**src/rtl/fetch_unit.sv**
```systemverilog
// ---------------------------------------------------------------------------
// fetch_unit
//
// Instruction prefetcher. It walks a fetch PC through instruction memory,
// issues one word request per cycle while the prefetch queue has room, and
// captures each response (valid one cycle after its request) into a small
// FIFO. The consumer pops instructions with a valid/ready handshake. A
// redirect flushes the queue, kills any in-flight response and restarts
// fetching at the word-aligned redirect target.
//
// Parameters
//   XLEN      instruction width in bits
//   PC_W      byte-address width of the PC / instruction memory
//   DEPTH     prefetch queue entries (power of two, 2..16)
//   RESET_PC  fetch PC loaded on reset (word aligned)
//
// Ports
//   clk             rising-edge clock
//   reset           asynchronous active-high reset
//   imem_req        fetch request issued this cycle
//   imem_addr       byte address of the request
//   imem_rdata      response data, valid one cycle after imem_req
//   redirect_valid  branch/jump redirect; flushes and re-steers fetch
//   redirect_pc     redirect target (bits [1:0] ignored)
//   out_valid       queue head holds an instruction
//   out_ready       consumer accepts the head
//   out_instr       head instruction
//   out_pc          address of the head instruction
//   count           current queue occupancy
// ---------------------------------------------------------------------------
module fetch_unit #(
   parameter int              XLEN     = 32,
   parameter int              PC_W     = 8,
   parameter int              DEPTH    = 4,
   parameter logic [PC_W-1:0] RESET_PC = '0
) (
   input  logic                     clk,
   input  logic                     reset,
   output logic                     imem_req,
   output logic [PC_W-1:0]          imem_addr,
   input  logic [XLEN-1:0]          imem_rdata,
   input  logic                     redirect_valid,
   input  logic [PC_W-1:0]          redirect_pc,
   output logic                     out_valid,
   input  logic                     out_ready,
   output logic [XLEN-1:0]          out_instr,
   output logic [PC_W-1:0]          out_pc,
   output logic [$clog2(DEPTH):0]   count
);

   localparam int PTR_W = $clog2(DEPTH);
   localparam int CNT_W = PTR_W + 1;

   typedef struct packed {
      logic [XLEN-1:0] instr;
      logic [PC_W-1:0] pc;
   } entry_t;

   logic [PC_W-1:0]  fetch_pc_q,    fetch_pc_d;
   logic             inflight_q,    inflight_d;
   logic [PC_W-1:0]  inflight_pc_q, inflight_pc_d;
   logic [PTR_W-1:0] rd_ptr_q,      rd_ptr_d;
   logic [PTR_W-1:0] wr_ptr_q,      wr_ptr_d;
   logic [CNT_W-1:0] count_q,       count_d;

   entry_t           mem_q [DEPTH];
   entry_t           head;
   logic             push;
   logic             pop;
   logic [CNT_W:0]   occupancy;

   assign head      = mem_q[rd_ptr_q];
   assign out_valid = (count_q != '0);
   assign out_instr = head.instr;
   assign out_pc    = head.pc;
   assign count     = count_q;
   assign imem_addr = fetch_pc_q;

   // NOTE: every variable driven here gets a default first so no path through
   // the block leaves one unassigned, which would otherwise infer a latch.
   always_comb begin
      // The response to last cycle's request is the only push that can be
      // pending, so occupancy plus that flag is the full claim on the queue.
      // Pops this cycle are not credited, keeping the request path short.
      push      = inflight_q && !redirect_valid;
      pop       = out_valid && out_ready;
      occupancy = {1'b0, count_q} + {{CNT_W{1'b0}}, inflight_q};
      // reset gates the request combinationally so it drops without a clock.
      imem_req  = !reset && !redirect_valid && (occupancy < (CNT_W+1)'(DEPTH));

      fetch_pc_d    = fetch_pc_q;
      inflight_d    = imem_req;
      inflight_pc_d = fetch_pc_q;
      rd_ptr_d      = rd_ptr_q;
      wr_ptr_d      = wr_ptr_q;
      count_d       = count_q;

      if (redirect_valid) begin
         // A same-cycle pop still completes: the consumer took the head this
         // cycle, and everything else is dropped along with the in-flight word.
         fetch_pc_d = redirect_pc & ~PC_W'(3);
         inflight_d = 1'b0;
         rd_ptr_d   = '0;
         wr_ptr_d   = '0;
         count_d    = '0;
      end else begin
         if (imem_req) fetch_pc_d = fetch_pc_q + PC_W'(4);
         if (push)     wr_ptr_d   = wr_ptr_q + PTR_W'(1);
         if (pop)      rd_ptr_d   = rd_ptr_q + PTR_W'(1);
         count_d = count_q + CNT_W'(push) - CNT_W'(pop);
      end
   end

   // NOTE: sequential state uses non-blocking assignments so every register
   // samples the pre-edge values regardless of statement order.
   always_ff @(posedge clk or posedge reset) begin
      if (reset) begin
         fetch_pc_q    <= RESET_PC;
         inflight_q    <= 1'b0;
         inflight_pc_q <= '0;
         rd_ptr_q      <= '0;
         wr_ptr_q      <= '0;
         count_q       <= '0;
      end else begin
         fetch_pc_q    <= fetch_pc_d;
         inflight_q    <= inflight_d;
         inflight_pc_q <= inflight_pc_d;
         rd_ptr_q      <= rd_ptr_d;
         wr_ptr_q      <= wr_ptr_d;
         count_q       <= count_d;
      end
   end

   // NOTE: the queue storage is not reset; count_q gates every read, so stale
   // contents are never observable and the array can map to plain RAM/flops.
   always_ff @(posedge clk) begin
      if (push) mem_q[wr_ptr_q] <= '{instr: imem_rdata, pc: inflight_pc_q};
   end

endmodule

```
**config.mk**
```make
export PLATFORM = asap7
export DESIGN_NAME = fetch_unit
export DESIGN_NICKNAME = d
export VERILOG_FILES = /design/src/rtl/fetch_unit.sv
export SDC_FILE = /design/constraint.sdc
export NUM_CORES = 1
export LEC_CHECK = 0
export BUFFER_PORTS_ARGS = -buffer_cell BUFx2_ASAP7_75t_R
export CORE_MARGIN = 1.5
export CORE_UTILIZATION = 64
export CORNER = WC
export DETAILED_ROUTE_END_ITERATION = 10
export GPL_ROUTABILITY_DRIVEN = 0
export MAX_ROUTING_LAYER = M5
export PLACE_DENSITY = 0.87
export SLEW_MARGIN = 20
export SYNTH_ARGS = -nofsm -noshare
export SYNTH_HDL_FRONTEND = slang
export SYNTH_SLANG_ARGS = --single-unit
```
**constraint.sdc**
```tcl
# times in ps, capacitances in fF
create_clock -name clk -period 1120 [get_ports clk]
set_clock_uncertainty 5 [all_clocks]
set_input_delay 56 -clock clk [delete_from_list [all_inputs] [get_ports clk]]
set_output_delay 56 -clock clk [all_outputs]
set_load 10 [all_outputs]
```
**Word level (Yosys, flattened, before mapping)**

Memories as Yosys holds them, arrays and structs flattened.
Cells that the tools add are included.
W data, S select, Z words.

- Reduce and logical (&&, ||, !) cells: 10
- $lt $le $gt $ge: 1
- Mux-type cells: 10
- Add/sub/neg operators: 6

Operators with widths:

| kind | count |
|---|---|
| $mux W8 | 2 |
| $add A8 B3 Y8 const B | 1 |
| $mux W2 | 4 |
| $reduce_bool A2 Y1 | 3 |
| $add A2 B1 Y2 const B | 2 |
| $add A3 B1 Y4 | 1 |
| $logic_and A1 B1 Y1 | 4 |
| $lt A4 B3 Y1 const B | 1 |
| $add A3 B1 Y3 | 1 |
| $mux W1 | 3 |
| $mux W3 | 1 |
| $reduce_bool A3 Y1 | 1 |
| $sub A3 B1 Y3 | 1 |
| $logic_not A1 Y1 | 2 |

- Word-level logic and storage cells: 34
- Bits in registers: 24
- Bits in writable memories: 160
- Memories kept: 1
- Output and inout bits: 53
- Bits of input ports: 44

Memories:

| memory | words | bits a word | read ports | clocked after Yosys merged registers in | write ports | RTL line | source |
|---|---|---|---|---|---|---|---|
| mem_q | 4 | 40 | 1 | 0 | 1 | 66 | `entry_t mem_q [DEPTH];` |

**Depth between registers and ports, before layout**

- Depth after elaboration: 5
- Depth in mapped cells: 7

**Worst setup path before layout**

Ideal clock, no wire load.

- Path type: register -> register
- From: reg count_q[1], in the netlist count[1]
- To: reg count_q[2], in the netlist count[2]
- Setup time: 33.9 ps
- Data arrival time: 481.7 ps
- Buffers on the path: 0
- Stages on the path, launching flop included: 8
- Setup slack: 599.4 ps
- Data required time: 1081.1 ps
- Cell sequence: DFFASRHQNx1 -> NAND3x1 -> AND2x2 -> OA21x2 -> FAx1 -> XNOR2x2 -> XNOR2x2 -> AND2x2

- Longest elaborated chain between the ends: 4
- Elaborated cells on any way between the ends: 5
- Those cells by class: add/sub: 2; mux: 1; reduce/logical: 2

RTL lines:

| element | RTL line | source |
|---|---|---|
| start, declared | 64 | `logic [CNT_W-1:0] count_q, count_d;` |
| start signal, assigned | 130 | `count_q <= count_d;` |
| $reduce_bool A3 Y1 | 73 | `assign out_valid = (count_q != '0);` |
| via out_valid | 44 | `output logic out_valid,` |
| $logic_and A1 B1 Y1 | 86 | `pop = out_valid && out_ready;` |
| $sub A3 B1 Y3 | 110 | `count_d = count_q + CNT_W'(push) - CNT_W'(pop);` |
| $mux W3 | 98 | `if (redirect_valid) begin` |
| via count_d[2] | 64 |  |

The timed path passes the listed nets, and every way through them passes these cells.
A chain may end at the register's enable or synchronous reset.

**Worst setup path in the final report**

- From: reg rd_ptr_q[0]
- To: out out_instr[10]

- Longest elaborated chain between the ends: 1

RTL lines:

| element | RTL line | source |
|---|---|---|
| start, declared | 62 | `logic [PTR_W-1:0] rd_ptr_q, rd_ptr_d;` |
| start signal, assigned | 128 | `rd_ptr_q <= rd_ptr_d;` |
| $mem_v2 Z4 W40 | - |  |
| end, declared | 46 | `output logic [XLEN-1:0] out_instr,` |

Every way passes these cells.

==> key figures <==
Worst setup path
  • Setup crit start kind: register
  • Crit path kind: register to output port
  • Worst path max stage delay: 106 ps
  • Worst path bufs/invs: 5
  • Delay-heaviest family, CP: buffers and inverters
  • Critical-path top delay cell: DFFASRHQNx1
  • Crit path required time: approximately 1100 ps
  • Max FO, Critical Path: 10
  • Crit-path cells: INVx2 -> BUFx2 -> BUFx6f -> BUFx6f -> OAI21x1 -> AO21x1 -> BUFx2
  • Worst EP arrival: about 560 ps
  • CP endpoint kind: output port

Drt
  • M3 Wirelength: 989 um
  • Routed wl M4: about 210 um
  • Post-route antenna net violation count: 0
  • First-pass detailed-route iteration total: 4
  • DRC Markers: 0
  • Routed length on M2: 760 um
  • Final WL: 2.03 mm
  • Initial DRC Count: 197
  • DR vias: 7530
  • WL/cell: 1.80 um
  • Drt via density: 6.69

Floorplan
  • Core Rows: between 40 and 50
  • Die height: 16.3 um
  • I/O pin total: 97
  • Chip Width: 16.3 um
  • Die footprint: 266 um^2
  • Core area: 172 um^2
  • Initial Util: 65.7%

STA
  • Pins Over Slew Limit: 0
  • Fin worst setup slack: 500 ps
  • Final setup fails: 0
  • Final period util: approximately 55%
  • Post-route minimum period: between 600 and 700 ps
  • RSZ-0062 raised after global routing: false
  • Peak Freq: 1.61 GHz
  • Relative slew slack: 29.0%
  • Setup_tns: 0 ps
  • Worst Max-Slew Pin Slew: 227 ps
  • Final Hold Fails: 0

Pwr
  • Switching share of power: 39.6%
  • Clock share of power: 19.8%
  • Pwr/cell area: about 5700 nW/um^2
  • Leak: 1650 nW
  • Sequential power share: about a third
  • P_sw: 0.299 mW
  • Cell-internal power: 0.455 mW
  • Comb pwr share: a little under half
  • Worst IR drop on VDD: 1.78 mV

Logic synthesis
  • Synthesized cell area: 113 um^2
  • Register area share after synthesis: 45.9%
  • Yosys Warn Count: 1
  • Post-synthesis register bit count: 172
  • Syn avg cell area: 0.133 um^2
  • Synth cell types: 33
  • Syn Inst Count: 854

Placed design
  • Cell Area, Placed: 118 um^2
  • Buffers on Ports: 90
  • Placed cells: 1005
  • Hpwl dp: around 1.2 mm
  • Place WS: 509 ps

Clock tree
  • Total CTS buffers: 17
  • Sink Count: 172
  • CTS tree: done
  • Clock transition at path regs: 26 ps
  • Clock buffer depth: 2
  • # Post-CTS Setup Buffers: 0
  • H-Tree Level Count: 4
  • Clock Latency Late Sink: about 120 ps
  • Clock root cell: BUFx4

Status
  • Status: complete, no violations

Global routing
  • All-layer global routing usage: 12.4%
  • GRT overflow: 0
  • Largest net degree at the start of global routing: 122
  • Global-route wire length before repair: 3.34 mm
  • Vias in the first global route: 7217

Layout
  • Proportion of layout cells with a drive suffix above 1: a little over a third
  • # nets final: 1061
  • Final core utilization: 77.1%
  • Area growth syn-to-layout: 17.2%
  • Most frequent cells in the layout: BUFx2 (175), AO21x1 (174), DFFHQNx1 (152)
  • Commonest non-fill, non-tap cell in the layout: BUFx2
  • # diodes: 0
  • Post-route cell area: 133 um^2
  • Post-Layout Cell Count: ~1100

Run
  • Max_cap viols: 0

Worst hold path
  • Worst min path class: input port to register
==> routing by layer <==
metal / share of wire [%] / track usage [%] / vias to the layer above
M1: - / - / 3088
M2: 38 / 21.7 / 3976
M3: 49 / 19.2 / 400
M4: 10 / 2.64 / 66
M5: 3.4 / 2.98 / 0
M6: 0 / - / 0
M7: 0 / - / -
==> worst paths after layout <==
path / cells after the start / slack, ps / start / end
max: 7 / 500 / rd_ptr_q[0]$_DFFE_PP0P_ / out_instr[10]
min: 4 / 7 / redirect_pc[4] / imem_addr[4]$_DFFE_PP0P_
max reg2reg: 5 / 526 / inflight_q$_DFF_PP0_ / mem_q[1][29]$_DFFE_PP_
min reg2reg: 1 / 74 / mem_q[2][5]$_DFFE_PP_ / mem_q[2][5]$_DFFE_PP_
max in group asynchronous: 4 / 1045 / reset / imem_addr[6]$_DFFE_PP0P_
min in group asynchronous: 4 / 14 / reset / imem_addr[3]$_DFFE_PP0P_
==> kinds of logic (layout without fill, tap and decap cells) <==
group                    after synthesis  count (layout)  synth area share, %
AO/OA/AOI/OAI                        276             276                 23.8
XOR/XNOR                              11              11                 1.58
adder cells (fa/ha/maj)                1               1                0.180
buffers and inverters                127             280                 7.68
flip-flops                           172             172                 45.9
other                                  2              24               0.0773
AND/OR/NAND/NOR                      265             265                 20.8
==> stage by stage <==
step           hold slack (ps)  total power [mW]
4_1_cts                  0.571             0.752
2_1_floorplan             55.1             0.551
3_5_place_dp              74.5             0.601
3_3_place_gp              73.5             0.598
6_report                  7.33             0.756
5_1_grt                  0.427             0.778
==> flip-flops by register name, indices dropped and copies added (netlist names) <==
signal,flops
inflight_pc_q,6
inflight_q,1
count,3
wr_ptr_q,2
imem_addr,6
mem_q,152
rd_ptr_q,2
==> synthesized netlist by cell type (all sizes together) <==
cell       number  area share, %
OR4             6           0.54
OR5             1           0.12
AND4            3           0.27
AOI22           1           0.13
OA21           16            1.4
INV            60            2.3
AND3            6           0.48
AND2           52            4.0
OR2            35            2.7
TIELO           1          0.039
DFFHQN        152             39
NAND2          52            4.0
BUF            67            5.3
OA211          38            3.9
FA              1           0.18
AOI21          13            1.3
NAND3           1           0.14
AO21          174             13
NOR2          104            8.0
NOR3            1           0.14
AO221           1           0.14
OAI21          33            3.4
DFFASRHQN      20            6.7
XOR2            2           0.28
TIEHI           1          0.039
OR3             4           0.31
XNOR2           9            1.3
==> power groups by stage <==
stage | registers (mW) | clock network (mW) | logic [mW]
floorplan | 0.260 | 0 | 0.291
detailed placement | 0.263 | 0 | 0.337
finish | 0.259 | 0.150 | 0.347
global placement | 0.263 | 0 | 0.335
CTS | 0.259 | 0.151 | 0.343
global route | 0.262 | 0.155 | 0.362
==> worst reg2reg max path, delay by kind of cell, from the launching register on <==
family,cells,stage delay (ps)
buffers and inverters,1,137
AO/OA/AOI/OAI,1,40
flip-flops,1,153
AND/OR/NAND/NOR,3,249
==> repair_timing <==
action,4_1_cts,5_1_grt
endpoints found under the hold margin,154,0
resized for setup,0,0
hold buffers,78,0
==> area by class of cell <==
class | instances | area, um^2
clock buffers | 25 | 6.17
clock inverters | 7 | 0.627
fillers | 847 | 39.5
inverters | 60 | 2.67
multi-input cells | 553 | 52.5
flip-flops and latches | 172 | 51.9
well taps | 96 | 2.80
tie cells | 24 | 1.05
repair buffers | 188 | 15.0
Power figures use the tool's default switching activity.
